File: config.mk
export PLATFORM = ihp-sg13g2
export DESIGN_NAME = poly_driver_flat
export DESIGN_NICKNAME = d
export VERILOG_FILES = /design/src/rtl/poly_driver_if.sv /design/src/rtl/poly_driver.sv /design/src/flat_wrapper.sv
export SDC_FILE = /design/constraint.sdc
export NUM_CORES = 1
export LEC_CHECK = 0
export BUFFER_PORTS_ARGS = -buffer_cell sg13g2_buf_2
export CORE_ASPECT_RATIO = 1.25
export CORE_MARGIN = 24
export CORE_UTILIZATION = 54
export CTS_BUF_LIST = sg13g2_buf_4 sg13g2_buf_8
export DETAILED_ROUTE_END_ITERATION = 16
export PLACE_DENSITY = 0.8
export SYNTH_ARGS = -nofsm -noshare
export SYNTH_HDL_FRONTEND = slang
export SYNTH_SLANG_ARGS = --single-unit
File: constraint.sdc
create_clock -name Clock -period 2.95 [get_ports Clock]
set_input_delay 0.295 -clock Clock [delete_from_list [all_inputs] [get_ports Clock]]
set_output_delay 0.295 -clock Clock [all_outputs]
set_load 0.05 [all_outputs]
File: src/rtl/poly_driver_if.sv
// Operand-loading bus between a host, the poly_driver initiator and the polynomial evaluator.
// POLY_DRIVER_CHECK_EN adds the Mismatch output carried alongside Done.
interface poly_driver_if;
    logic       Start;
    logic [7:0] OpA;
    logic [7:0] OpB;
    logic [7:0] OpC;
    logic [7:0] OpX;
    logic       Busy;
    logic       Go;
    logic [7:0] DataIn;
    logic       ResultValid;
    logic [7:0] DataResult;
    logic [7:0] Result;
    logic       Done;
    logic       Error;
`ifdef POLY_DRIVER_CHECK_EN
    logic       Mismatch;

    modport master (
        input  Start, OpA, OpB, OpC, OpX, ResultValid, DataResult,
        output Busy, Go, DataIn, Result, Done, Error, Mismatch
    );

    modport slave (
        output Start, OpA, OpB, OpC, OpX, ResultValid, DataResult,
        input  Busy, Go, DataIn, Result, Done, Error, Mismatch
    );
`else
    modport master (
        input  Start, OpA, OpB, OpC, OpX, ResultValid, DataResult,
        output Busy, Go, DataIn, Result, Done, Error
    );

    modport slave (
        output Start, OpA, OpB, OpC, OpX, ResultValid, DataResult,
        input  Busy, Go, DataIn, Result, Done, Error
    );
`endif
endinterface

File: src/rtl/poly_driver.sv
// Drives the evaluator's Go/DataIn sequence for operands A, B, C, X and returns its result.
// Define POLY_DRIVER_CHECK_EN to add a registered Mismatch check against an internal model.
module poly_driver #(
    parameter int HOLD_CYCLES    = 2,
    parameter int GAP_CYCLES     = 2,
    parameter int TIMEOUT_CYCLES = 64
) (
    input  logic          Clock,
    input  logic          Reset,
    poly_driver_if.master bus
);

    localparam int MAX_COUNT = (HOLD_CYCLES > GAP_CYCLES)
                             ? ((HOLD_CYCLES > TIMEOUT_CYCLES) ? HOLD_CYCLES : TIMEOUT_CYCLES)
                             : ((GAP_CYCLES > TIMEOUT_CYCLES) ? GAP_CYCLES : TIMEOUT_CYCLES);
    localparam int CW = $clog2(MAX_COUNT + 1);

    typedef enum logic [2:0] {IDLE, SETUP, PRESS, RELEASE, WAIT_RES} state_t;

    state_t        state, state_next;
    logic [CW-1:0] cnt, cnt_next;
    logic [1:0]    idx, idx_next;
    logic [7:0]    ops [4];
    logic [7:0]    ops_next [4];
    logic          go, go_next;
    logic [7:0]    data_in, data_next;
    logic          busy, busy_next;
    logic [7:0]    result, result_next;
    logic          done, done_next;
    logic          error, error_next;

    assign bus.Busy   = busy;
    assign bus.Go     = go;
    assign bus.DataIn = data_in;
    assign bus.Result = result;
    assign bus.Done   = done;
    assign bus.Error  = error;

    // DataIn is loaded as SETUP is entered, so it is already stable a full cycle before Go rises.
    // A Start coinciding with a Done/Error pulse is dropped; it is taken next cycle if still held.
    always_comb begin
        state_next  = state;
        cnt_next    = cnt + CW'(1);
        idx_next    = idx;
        ops_next    = ops;
        data_next   = data_in;
        result_next = result;
        done_next   = 1'b0;
        error_next  = 1'b0;
        case (state)
            IDLE: begin
                cnt_next = '0;
                if (bus.Start && !done && !error) begin
                    ops_next   = '{bus.OpA, bus.OpB, bus.OpC, bus.OpX};
                    idx_next   = 2'd0;
                    data_next  = bus.OpA;
                    state_next = SETUP;
                end
            end
            SETUP: begin
                cnt_next   = '0;
                state_next = PRESS;
            end
            PRESS: begin
                if (cnt == CW'(HOLD_CYCLES - 1)) begin
                    cnt_next   = '0;
                    state_next = RELEASE;
                end
            end
            RELEASE: begin
                if (cnt == CW'(GAP_CYCLES - 1)) begin
                    cnt_next = '0;
                    if (idx != 2'd3) begin
                        idx_next   = idx + 2'd1;
                        data_next  = ops[idx + 2'd1];
                        state_next = SETUP;
                    end else begin
                        state_next = WAIT_RES;
                    end
                end
            end
            WAIT_RES: begin
                if (bus.ResultValid) begin
                    result_next = bus.DataResult;
                    done_next   = 1'b1;
                    state_next  = IDLE;
                end else if (cnt == CW'(TIMEOUT_CYCLES - 1)) begin
                    error_next = 1'b1;
                    state_next = IDLE;
                end
            end
            default: state_next = IDLE;
        endcase
        go_next   = (state_next == PRESS);
        busy_next = (state_next != IDLE);
    end

    always_ff @(posedge Clock) begin
        if (Reset) begin
            state   <= IDLE;
            cnt     <= '0;
            idx     <= '0;
            ops     <= '{default: '0};
            go      <= 1'b0;
            data_in <= '0;
            busy    <= 1'b0;
            result  <= '0;
            done    <= 1'b0;
            error   <= 1'b0;
        end else begin
            state   <= state_next;
            cnt     <= cnt_next;
            idx     <= idx_next;
            ops     <= ops_next;
            go      <= go_next;
            data_in <= data_next;
            busy    <= busy_next;
            result  <= result_next;
            done    <= done_next;
            error   <= error_next;
        end
    end

`ifdef POLY_DRIVER_CHECK_EN
    logic [7:0] model_val;
    logic       mismatch;

    // 8-bit arithmetic gives the mod-256 reduction for free.
    assign model_val    = ops[0] * ops[3] * ops[3] + ops[1] * ops[3] + ops[2];
    assign bus.Mismatch = mismatch;

    always_ff @(posedge Clock) begin
        if (Reset) begin
            mismatch <= 1'b0;
        end else begin
            mismatch <= (state == WAIT_RES) && bus.ResultValid && (bus.DataResult != model_val);
        end
    end
`endif

endmodule
File: src/flat_wrapper.sv
// flat-port wrapper written by rule: the top's interface ports become plain ports
module poly_driver_flat 
#(
    parameter int HOLD_CYCLES    = 2,
    parameter int GAP_CYCLES     = 2,
    parameter int TIMEOUT_CYCLES = 64
)
  (Clock, Reset, bus_Start, bus_OpA, bus_OpB, bus_OpC, bus_OpX, bus_ResultValid, bus_DataResult, bus_Busy, bus_Go, bus_DataIn, bus_Result, bus_Done, bus_Error);
  poly_driver_if bus_i ();
  input  logic Clock;
  input  logic Reset;
  input wire logic [$bits(bus_i.Start)-1:0] bus_Start;
  input wire logic [$bits(bus_i.OpA)-1:0] bus_OpA;
  input wire logic [$bits(bus_i.OpB)-1:0] bus_OpB;
  input wire logic [$bits(bus_i.OpC)-1:0] bus_OpC;
  input wire logic [$bits(bus_i.OpX)-1:0] bus_OpX;
  input wire logic [$bits(bus_i.ResultValid)-1:0] bus_ResultValid;
  input wire logic [$bits(bus_i.DataResult)-1:0] bus_DataResult;
  output wire logic [$bits(bus_i.Busy)-1:0] bus_Busy;
  output wire logic [$bits(bus_i.Go)-1:0] bus_Go;
  output wire logic [$bits(bus_i.DataIn)-1:0] bus_DataIn;
  output wire logic [$bits(bus_i.Result)-1:0] bus_Result;
  output wire logic [$bits(bus_i.Done)-1:0] bus_Done;
  output wire logic [$bits(bus_i.Error)-1:0] bus_Error;
  assign bus_i.Start = bus_Start;
  assign bus_i.OpA = bus_OpA;
  assign bus_i.OpB = bus_OpB;
  assign bus_i.OpC = bus_OpC;
  assign bus_i.OpX = bus_OpX;
  assign bus_i.ResultValid = bus_ResultValid;
  assign bus_i.DataResult = bus_DataResult;
  assign bus_Busy = bus_i.Busy;
  assign bus_Go = bus_i.Go;
  assign bus_DataIn = bus_i.DataIn;
  assign bus_Result = bus_i.Result;
  assign bus_Done = bus_i.Done;
  assign bus_Error = bus_i.Error;
  poly_driver #(.HOLD_CYCLES(HOLD_CYCLES), .GAP_CYCLES(GAP_CYCLES), .TIMEOUT_CYCLES(TIMEOUT_CYCLES)) u_core (.Clock(Clock), .Reset(Reset), .bus(bus_i));
endmodule
# Word level (Yosys, flattened, before mapping)
# Cells that the tools add are included.
[op_classes]
n_addsub = 2
magnitude_cmp = 1
n_eq_ne = 11
muxes = 22
bitwise = 2
n_reduce_logical = 14
[op_table]
columns = ["op", "count"]
rows = [
  ["2-to-1 mux 8 bit", 5],
  ["2-to-1 mux 3 bit", 6],
  ["binary-select mux 8 bit (select 2 bit)", 1],
  ["case mux 8 bit (2 select lines)", 1],
  ["case mux 3 bit (5 select lines)", 1],
  ["case mux 7 bit (2 select lines)", 1],
  ["equality test 3 x 2 -> 1 bit, second input constant", 3],
  ["adder 7 x 1 -> 7 bit, second input constant", 1],
  ["equality test 7 x 1 -> 1 bit, second input constant", 1],
  ["equality test 7 x 6 -> 1 bit, second input constant", 1],
  ["2-to-1 mux 7 bit", 1],
  ["2-to-1 mux 2 bit", 3],
  ["!= test 2 x 1 -> 1 bit, second input constant", 3],
  ["OR reduction 2 bit", 3],
  ["case mux 2 bit (2 select lines)", 1],
  ["AND reduction 2 bit", 2],
  ["AND reduction 4 bit", 1],
  ["equality test 3 x 1 -> 1 bit, second input constant", 1],
  ["equality test 3 bit, second input constant", 1],
  [">= comparator 3 bit, second input constant", 1],
  ["zero test 3 bit", 1],
  ["NOT 2 -> 3 bit", 1],
  ["nonzero test 3 bit", 1],
  ["OR reduction 3 bit", 1],
  ["other kinds (7)", 10],
]
[word_totals]
ff_bits = 64
in_bits = 44
out_inout_bits = 20
elab_cells = 65

# Depth between registers and ports, before layout
# Gate-level depths: netlist of the first run.
[logic_depth]
word_depth = 8
mapped_depth = 8
depth_no_buf = 5

# Least setup slack after synthesis of the first run
# No wires, ideal clock.
[synth_path]
path_kind = "flip-flop to flip-flop"
start = "register u_core.cnt[4]"
end = "register u_core.idx[0]"
setup_ns = 0.124
arrival_ns = 0.961
t_required_ns = 2.826
setup_slack_ns = 1.865
stages_incl_launch_ff = 7
n_path_buf = 1
period_less_slack_ns = 1.085
cell_sequence = "dfrbpq_1 -> or4_1 -> or4_1 -> o21ai_1 -> buf_4 -> mux2_1 -> nor2_1"
[synth_between]
elab_chain_cells = 3
[synth_lines]
columns = ["item", "line", "text"]
rows = [
  ["start, declared", "poly_driver.sv:21", "logic [CW-1:0] cnt, cnt_next;"],
  ["start signal, assigned", "poly_driver.sv:112", "cnt <= cnt_next;"],
  ["equality test 7 x 1 -> 1 bit", "poly_driver.sv:71", "if (cnt == CW'(GAP_CYCLES - 1)) begin"],
  ["!= test 2 x 1 -> 1 bit (no line)", "--", ""],
  ["AND reduction 4 bit (no line)", "--", ""],
  ["end signal, assigned", "poly_driver.sv:113", "idx <= idx_next;"],
  ["end, declared", "poly_driver.sv:22", "logic [1:0] idx, idx_next;"],
]
# Every way passes these cells.
# A chain may end at the register's enable or synchronous reset.

# Final worst setup path of the first run
[layout_path]
start = "register u_core.state[1]"
end = "register u_core.ops[19] (netlist bit)"
[layout_between]
elab_chain_cells = 2
[layout_lines]
columns = ["item", "line", "text"]
rows = [
  ["start, declared", "poly_driver.sv:20", "state_t state, state_next;"],
  ["start signal, assigned", "poly_driver.sv:111", "state <= state_next;"],
  ["zero test 3 bit", "poly_driver.sv:50", "case (state)"],
  ["AND reduction 2 bit (no line)", "--", ""],
  ["end signal, assigned", "poly_driver.sv:114", "ops <= ops_next;"],
  ["end, declared", "poly_driver.sv:23", "logic [7:0] ops [4];"],
]
# Every way passes these cells.

==> impl_metrics.py, run 1 <==
metrics = {
    "floorplan": {
        "start_util": 0.561,
        "die_x_um": 139,
        "tap_cells": 0,
        "rows": 29,
        "dieArea_um2": 22500,
        "die_h_um": 162,
        "core_um2": 9940,
        "ios": 64,
    },
    "clocking": {
        "cts_tree": "built",
        "numCtsBuffers": 17,
        "cts_root_buffer": "buf_4",
        "clock_path_buffers": 2,
        "insertion_delay_ps": 330,
        "htree_levels": 4,
        "cts_sinks": 64,
        "hold_buffers": 0,
        "cts-resized-gates": 0,
        "clkTransAtPathRegs_ps": 30,
        "cts_setup_buffers": 0,
    },
    "route": {
        "wl_metal4_um": 331,
        "drt_iter0_markers": 139,
        "wl_per_cell_um": 23.0,
        "dr_wl_metal3_um": 4210,
        "vias": 2507,
        "antenna_left": 0,
        "wl_um": 10600,
        "dr.pass1.iters": 4,
        "drc": 0,
        "metal2_length_um": 6030,
        "viasPerCell": 5.46,
    },
    "worst_setup_path": {
        "ff2ff_path_depth": 8,
        "path_class": "flop to flop",
        "worst_ep_arrival_time_ps": 1860,
        "r2r_start": "u_core.state[1]$_SDFF_PP0_",
        "reg2reg_to": "u_core.ops[19]$_SDFFE_PP0P_",
        "path_cells": "nor2_1 > and3_1 > buf_1 > buf_1 > buf_1 > buf_1 > nand2_1 > a21oi_1",
        "reg2reg_slack_ps": 1290,
        "cp_slowest_cell": "dfrbpq_1",
        "crit_path_start_kind": "flop",
        "path_max_fanout": 8,
        "cpMostUsedCell": "buf_1",
        "critPathRequiredTime_ps": 3150,
        "crit_path_end_kind": "flop",
        "critical-path-max-stage-delay_ps": 210,
    },
    "yosys": {
        "synth.area.top_cells": "dfrbpq_1, nand2_1, a21oi_1",
        "synth_most_common_cell": "nand2_1",
        "avgSynthCellArea_um2": 17.8,
        "ys_ff_latch": 64,
        "synth_warnings": 1,
        "synth.top_cell.area_share": 0.562,
        "ys_seq_area_frac": 0.562,
        "synth_largest_area_cell": "dfrbpq_1",
        "postSynthCellCount": 314,
        "synthTopCellsByCount": "nand2_1, dfrbpq_1, a21oi_1",
        "syn-cell-area_um2": 5580,
        "synth_cell_types": 34,
        "synth_flop_cell": "dfrbpq_1",
    },
    "placement": {
        "place_ws_ps": 1270,
        "place_hpwl_um": 8470,
        "numPortBuffers": 63,
        "dp_cells": 442,
        "gp_congestion": 0.516,
    },
    "sta": {
        "fmax_mhz": 601,
        "slew_viol_final": 0,
        "finalCriticalPeriod_ps": 1660,
        "setup_viol": 0,
        "rsz0062_at_grt": "false",
        "drv_fanout": 1,
        "clock_skew_ps": 2.65,
        "worstMarginPinSlew_ps": 319,
        "hold_violations": 0,
        "slew_headroom": 0.873,
        "post-route-period-util": 0.564,
        "setup_tns_ps": 0,
        "worst_slack_ps": 1290,
    },
    "pwr": {
        "p_leak_nw": 223,
        "powerDensity_nw_per_um2": 292,
        "totalPowerFinal_mw": 2.03,
        "peakVddDrop_mv": 2.09,
    },
    "worst_hold_path": {
        "hold_path_startpoint": "Reset",
        "hold_class": "input pin to flop",
        "min_delay_path_depth": 2,
        "min_to": "u_core.bus.Busy$_SDFF_PP0_",
    },
    "layout": {
        "final_net_count": 505,
        "area_growth_pct": 24.7,
        "final_layout_size_suffix_gt1_frac": 0.183,
        "n_fill_cell": 479,
        "post-route-util": 0.700,
        "final_cells": 459,
        "antenna_cells": 0,
    },
    "grt": {
        "grt_max_degree": 17,
        "overflow": 0,
        "grt_pass1_vias": 2566,
        "antenna_found_initial": 0,
        "grt_usage": 0.0676,
        "grt_pass1_wl_um": 16500,
    },
    "status": {
        "status": "finished, violations left",
        "failed_checks": "fanout limit",
    },
    "run": {
        "cap_violations": 0,
    },
}
## cell families after synthesis
logic type,count (synthesis),synth area share
AO/OA/AOI/OAI,64,0.115
multiplexers,9,0.0579
buffers and inverters,29,0.0465
flip-flops,64,0.562
XOR/XNOR,5,0.0130
other,1,0.00130
AND/OR/NAND/NOR,142,0.205
## report_power, final
group          switching (mW)  internal [mW]
clock                   0.229          0.408
combinational          0.0961         0.0559
sequential             0.0155           1.23
## worst max-delay path, delay by kind of cell, from the launching register on
family          cells  cell delay [ps]
buf+inv             4              720
simple gates        3              510
flops               1              210
compound gates      1               90
## registers in the layout (all words and copies together), names as in the netlist, 2 cells and up
name,count
u_core.idx,2
u_core.bus.Result,8
u_core.state,3
u_core.ops,32
u_core.bus.DataIn,8
u_core.cnt,7
## per-stage QoR
| stage | hold WS [ps] | cell area, µm² |
|---|---|---|
| floorplan | 277 | 6040 |
| global placement | 285 | 6570 |
| detailed placement | 292 | 6570 |
| CTS | 109 | 6960 |
| global route | 94.9 | 6960 |
| finish | 129 | 6960 |
## area by class of cell
type,instances,area (µm²),share of cell area
Multi-Input combinational cell,220,2180,0.313
Clock buffer,17,392,0.0563
Timing Repair Buffer,88,753,0.108
Inverter,6,34.5,0.00495
Sequential cell,64,3140,0.451
Tie cell,64,464,0.0668
## metal layers
metal / part of all wire / global-route usage
Metal2: 0.57 / 0.184
Metal3: 0.40 / 0.0965
Metal4: 0.031 / 0.000206
Metal5: 0 / 0
## placed cells by master, fill, tap and decap left out, types with 2 or more instances in the layout
| master | synthesis | layout |
|---|---|---|
| tiehi | 1 | 64 |
| nor2b_1 | 2 | 2 |
| nand3_1 | 5 | 5 |
| xor2_1 | 2 | 2 |
| and3_1 | 2 | 2 |
| nor3_1 | 4 | 4 |
| buf_2 | 6 | 63 |
| a221oi_1 | 9 | 9 |
| inv_1 | 5 | 5 |
| nand4_1 | 2 | 2 |
| nor2_1 | 22 | 22 |
| buf_8 | 2 | 16 |
| nand2_1 | 85 | 85 |
| or2_1 | 8 | 8 |
| mux4_1 | 8 | 8 |
| a21oi_1 | 41 | 41 |
| o21ai_1 | 11 | 11 |
| and2_1 | 2 | 2 |
| nor4_1 | 3 | 3 |
| or4_1 | 2 | 2 |
| buf_1 | 13 | 25 |
| xnor2_1 | 3 | 3 |
| dfrbpq_1 | 64 | 64 |
## worst max-delay path by stage
stage / startpoint / endpoint / slack, ps / depth (start not counted)
global route: u_core.state[1]$_SDFF_PP0_ / u_core.ops[19]$_SDFFE_PP0P_ / 1160 / 8
global placement: bus_Start / u_core.ops[12]$_SDFFE_PP0P_ / 1370 / 9
CTS: u_core.state[1]$_SDFF_PP0_ / u_core.ops[6]$_SDFFE_PP0P_ / 1290 / 8
detailed placement: bus_Start / u_core.ops[6]$_SDFFE_PP0P_ / 1270 / 9
floorplan: u_core.cnt[4]$_SDFF_PP0_ / u_core.idx[0]$_SDFFE_PP0P_ / 1860 / 6
finish: u_core.state[1]$_SDFF_PP0_ / u_core.ops[19]$_SDFFE_PP0P_ / 1290 / 8
Note: power is estimated with default switching activity, not from simulation.
==> inputs of run 2 (changes only) <==
CORE_UTILIZATION = 51   (was 54)
PLACE_DENSITY = 0.79   (was 0.8)
clock period = 1.5 ns   (was 2.95 ns; I/O delays follow)
==> impl_metrics.py, run 2 (synthesis gave the netlist of run 1 again) <==
metrics = {
    "status": {
        "status": "finished, violations left",
        "failed_checks": "fanout limit",
    },
    "grt": {
        "metal4_usage": 0.00385,
        "grt_usage": 0.0696,
        "grt_pass1_vias": 2735,
        "grt_max_degree": 17,
        "overflow": 0,
        "use_metal3": 0.0952,
        "metal2_usage": 0.192,
        "grt_pass1_wl_um": 17700,
        "top_usage_layer": "Metal2",
        "antenna_found_initial": 0,
    },
    "layout": {
        "largest_reg_flops": 32,
        "n_fill_cell": 469,
        "largest_register": "u_core.ops",
        "post-route-util": 0.719,
        "area_growth_pct": 36.0,
        "final_common_cell": "nand2_1",
        "final_cells": 501,
        "antenna_cells": 0,
        "fin_area_um2": 7590,
        "final_cell_mix": "nand2_1, buf_2, dfrbpq_1, tiehi, a21oi_1",
        "final_net_count": 547,
        "final_layout_size_suffix_gt1_frac": 0.176,
    },
    "floorplan": {
        "dieArea_um2": 23400,
        "start_util": 0.529,
        "die_h_um": 165,
        "rows": 30,
        "die_x_um": 142,
        "tap_cells": 0,
        "core_um2": 10600,
        "ios": 64,
    },
    "sta": {
        "setup_viol": 0,
        "worstMarginPinSlew_ps": 267,
        "setup_tns_ps": 0,
        "slew_headroom": 0.894,
        "hold_violations": 0,
        "drv_fanout": 1,
        "hold_slack_ps": 7.28,
        "post-route-period-util": 0.928,
        "finalCriticalPeriod_ps": 1390,
        "fmax_mhz": 718,
        "rsz0062_at_grt": "false",
        "worst_slack_ps": 108,
        "clock_skew_ps": 4.85,
        "slew_viol_final": 0,
    },
    "route": {
        "viasPerCell": 5.53,
        "wl_per_cell_um": 23.4,
        "drc": 0,
        "dr.pass1.iters": 4,
        "vias": 2771,
        "antenna_left": 0,
        "drt_iter0_markers": 201,
        "wl_um": 11700,
    },
    "clocking": {
        "cts_sinks": 64,
        "numCtsBuffers": 17,
        "htree_levels": 4,
        "hold_buffers": 32,
        "clkTransAtPathRegs_ps": 30,
        "clock_path_buffers": 2,
        "cts_tree": "built",
        "cts_setup_buffers": 0,
        "insertion_delay_ps": 330,
        "cts_root_buffer": "buf_4",
        "cts-resized-gates": 0,
    },
    "pwr": {
        "totalPowerFinal_mw": 4.09,
        "peakVddDrop_mv": 7.88,
        "powerDensity_nw_per_um2": 539,
        "p_leak_nw": 236,
    },
    "worst_setup_path": {
        "crit_path_end_kind": "flop",
        "path_max_fanout": 6,
        "path_class": "flop to flop",
        "worst_ep_arrival_time_ps": 1590,
        "crit_path_start_kind": "flop",
        "critPathRequiredTime_ps": 1690,
    },
    "placement": {
        "gp_congestion": 0.515,
        "numPortBuffers": 63,
        "dpl_cell_area_um2": 6620,
        "place_ws_ps": 160,
        "place_hpwl_um": 8330,
        "dp_cells": 449,
    },
    "worst_hold_path": {
        "hold_class": "input pin to flop",
    },
    "run": {
        "cap_violations": 0,
    },
}
run 2: final cells by class:
cell class,count,area [µm²],area share
Sequential cell,64,3140,0.413
Multi-Input combinational cell,220,2180,0.287
Timing Repair Buffer,130,1380,0.182
Tie cell,64,464,0.0612
Inverter,6,34.5,0.00454
Clock buffer,17,392,0.0516
run 2: where the power goes:
part	switching [mW]	internal, mW	total (mW)
Clock	0.465	0.802	1.27
Sequential	0.0311	2.42	2.45
Combinational	0.204	0.165	0.369
Total	0.700	3.39	4.09
run 2: worst paths after layout:
kind	end	depth (start not counted)	slack (ps)	from
hold reg to reg	u_core.ops[12]$_SDFFE_PP0P_	2	300	u_core.ops[12]$_SDFFE_PP0P_
setup / recovery	u_core.bus.DataIn[5]$_SDFFE_PP0P_	5	110	u_core.cnt[4]$_SDFF_PP0_
hold / removal	u_core.bus.Result[1]$_SDFFE_PP0P_	3	7	bus_DataResult[1]
setup reg to reg	u_core.bus.DataIn[5]$_SDFFE_PP0P_	5	110	u_core.cnt[4]$_SDFF_PP0_
run 2: worst max-delay path: stages (launching register included):
cell and delay (ps):
dfrbpq_1 210, or4_1 240, or4_1 260, o21ai_1 250, buf_1 190, a221oi_1 100
run 2: layer usage:
layer	up-vias	routed length [µm]
Metal1	1442	-
Metal3	80	4250
Metal2	1249	6950
Metal4	0	540
Metal5	-	0
==> inputs of run 3 (changes only) <==
CTS_CLUSTER_SIZE = 8   (was not set)
HOLD_SLACK_MARGIN = 0.1   (was not set)
==> impl_metrics.py, run 3 (synthesis gave the netlist of run 1 again) <==
metrics = {
    "status": {
        "status": "finished, violations left",
        "failed_checks": "fanout limit",
    },
    "route": {
        "vias": 2794,
        "dr.pass1.iters": 4,
        "antenna_left": 0,
        "wl_um": 12000,
        "wl_per_cell_um": 23.6,
        "viasPerCell": 5.50,
        "drc": 0,
        "drt_iter0_markers": 166,
    },
    "layout": {
        "final_net_count": 554,
        "largest_register": "u_core.ops",
        "largest_reg_flops": 32,
        "final_layout_size_suffix_gt1_frac": 0.173,
        "final_common_cell": "nand2_1",
        "final_cell_mix": "nand2_1, buf_2, dfrbpq_1, tiehi, dlygate4sd3_1",
        "antenna_cells": 0,
        "area_growth_pct": 38.0,
    },
    "clocking": {
        "cts_setup_buffers": 0,
        "htree_levels": 4,
        "numCtsBuffers": 17,
        "clock_path_buffers": 2,
        "cts_root_buffer": "buf_4",
        "cts_tree": "built",
        "clkTransAtPathRegs_ps": 30,
        "insertion_delay_ps": 320,
        "cts_sinks": 64,
    },
    "sta": {
        "setup_tns_ps": 0,
        "finalCriticalPeriod_ps": 1400,
        "slew_headroom": 0.887,
        "post-route-period-util": 0.931,
        "worstMarginPinSlew_ps": 283,
        "rsz0062_at_grt": "false",
        "drv_fanout": 1,
        "clock_skew_ps": 2.79,
        "setup_viol": 0,
        "fmax_mhz": 716,
        "slew_viol_final": 0,
        "hold_violations": 0,
    },
    "pwr": {
        "p_leak_nw": 235,
        "p_seq_frac": 0.600,
        "p_comb_frac": 0.093,
        "swShare": 0.170,
        "powerDensity_nw_per_um2": 531,
        "p_int_mw": 3.40,
        "power_frac_clock": 0.307,
        "totalPowerFinal_mw": 4.09,
        "peakVddDrop_mv": 7.59,
        "p_switching_uw": 694,
    },
    "grt": {
        "grt_pass1_vias": 2886,
        "grt_max_degree": 17,
        "grt_usage": 0.0747,
        "grt_pass1_wl_um": 18800,
        "overflow": 0,
        "antenna_found_initial": 0,
    },
    "placement": {
        "gp_congestion": 0.515,
        "numPortBuffers": 63,
        "place_hpwl_um": 8330,
    },
    "floorplan": {
        "ios": 64,
        "rows": 30,
        "tap_cells": 0,
        "dieArea_um2": 23400,
        "die_h_um": 165,
        "start_util": 0.529,
        "die_x_um": 142,
        "core_um2": 10600,
    },
    "worst_setup_path": {
        "critical-path-max-stage-delay_ps": 270,
        "path_max_fanout": 6,
        "cp_slowest_cell": "o21ai_1",
        "reg2reg_slack_ps": 100,
        "path_class": "flop to flop",
        "crit_path_end_kind": "flop",
        "critPathRequiredTime_ps": 1690,
        "r2r_start": "u_core.cnt[4]$_SDFF_PP0_",
        "worst_ep_arrival_time_ps": 1590,
        "reg2reg_to": "u_core.bus.DataIn[5]$_SDFFE_PP0P_",
        "crit_path_start_kind": "flop",
        "ff2ff_path_depth": 5,
        "cpMostUsedCell": "or4_1",
        "path_buf_inv": 1,
        "critical-path-top-delay-family": "simple AND/OR/NAND/NOR gates",
        "path_cells": "or4_1 > or4_1 > o21ai_1 > buf_1 > a221oi_1",
    },
    "worst_hold_path": {
        "hold_path_startpoint": "u_core.ops[21]$_SDFFE_PP0P_",
        "hold_class": "flop to flop",
        "min_to": "u_core.ops[21]$_SDFFE_PP0P_",
        "min_delay_path_depth": 2,
    },
    "run": {
        "cap_violations": 0,
    },
}
## run 3: changes by cell type in the layout (fill, tap and decap cells not counted), sizes merged
cell / before / now
dlygate4sd3: 35 / 42
## run 3: area by class of cell
type	instances	area, µm²
repair buffers	137	1500
multi-input cells	220	2180
tie cells	64	464
fillers	447	2860
flip-flops and latches	64	3140
inverters	6	34.5
clock buffers	17	392
## run 3: timing repair
| action | CTS | global route |
|---|---|---|
| gates resized for setup | 0 | 0 |
| hold buffers | 42 | 0 |
| endpoints found under the hold margin | 47 | 0 |
## run 3: worst max path at each step
stage | from | to | slack, ps | depth (start not counted)
floorplan | u_core.cnt[4]$_SDFF_PP0_ | u_core.idx[0]$_SDFFE_PP0P_ | 410 | 6
global placement | u_core.cnt[4]$_SDFF_PP0_ | u_core.bus.DataIn[3]$_SDFFE_PP0P_ | 210 | 5
detailed placement | u_core.cnt[4]$_SDFF_PP0_ | u_core.bus.DataIn[5]$_SDFFE_PP0P_ | 160 | 5
CTS | u_core.cnt[4]$_SDFF_PP0_ | u_core.bus.DataIn[5]$_SDFFE_PP0P_ | 130 | 5
global route | u_core.cnt[4]$_SDFF_PP0_ | u_core.bus.DataIn[3]$_SDFFE_PP0P_ | 20 | 5
finish | u_core.cnt[4]$_SDFF_PP0_ | u_core.bus.DataIn[5]$_SDFFE_PP0P_ | 100 | 5
## run 3: through the flow
stage	hold WS, ps	setup slack, ps	util	std cells	instance area (µm²)
5_1_grt	316	19.9	0.729	508	7700
3_5_place_dp	292	160	0.627	449	6620
3_3_place_gp	285	205	0.627	449	6620
2_1_floorplan	211	415	-	377	6040
4_1_cts	287	128	0.729	508	7700
6_report	300	104	0.729	508	7700
## run 3: metal layers
metal,track usage,part of all wire,vias up,routed length [µm]
Metal5,0,0.0036,-,43
Metal4,0.0130,0.063,5,751
Metal3,0.0964,0.35,78,4230
Metal2,0.205,0.58,1249,6960
Metal1,-,-,1462,-
## run 3: power by group through the flow
stage               Combinational, mW  Sequential [mW]  Clock, mW
finish                          0.381             2.45       1.25
detailed placement              0.303             2.47          0
CTS                             0.372             2.45       1.27
floorplan                       0.158             2.51          0
global placement                0.298             2.47          0
global route                    0.419             2.46       1.36
## run 3: tightest hold or removal path, stage by stage (launching register included)
cell and delay (ps):
dfrbpq_1 180, nand2_1 40, a21oi_1 50
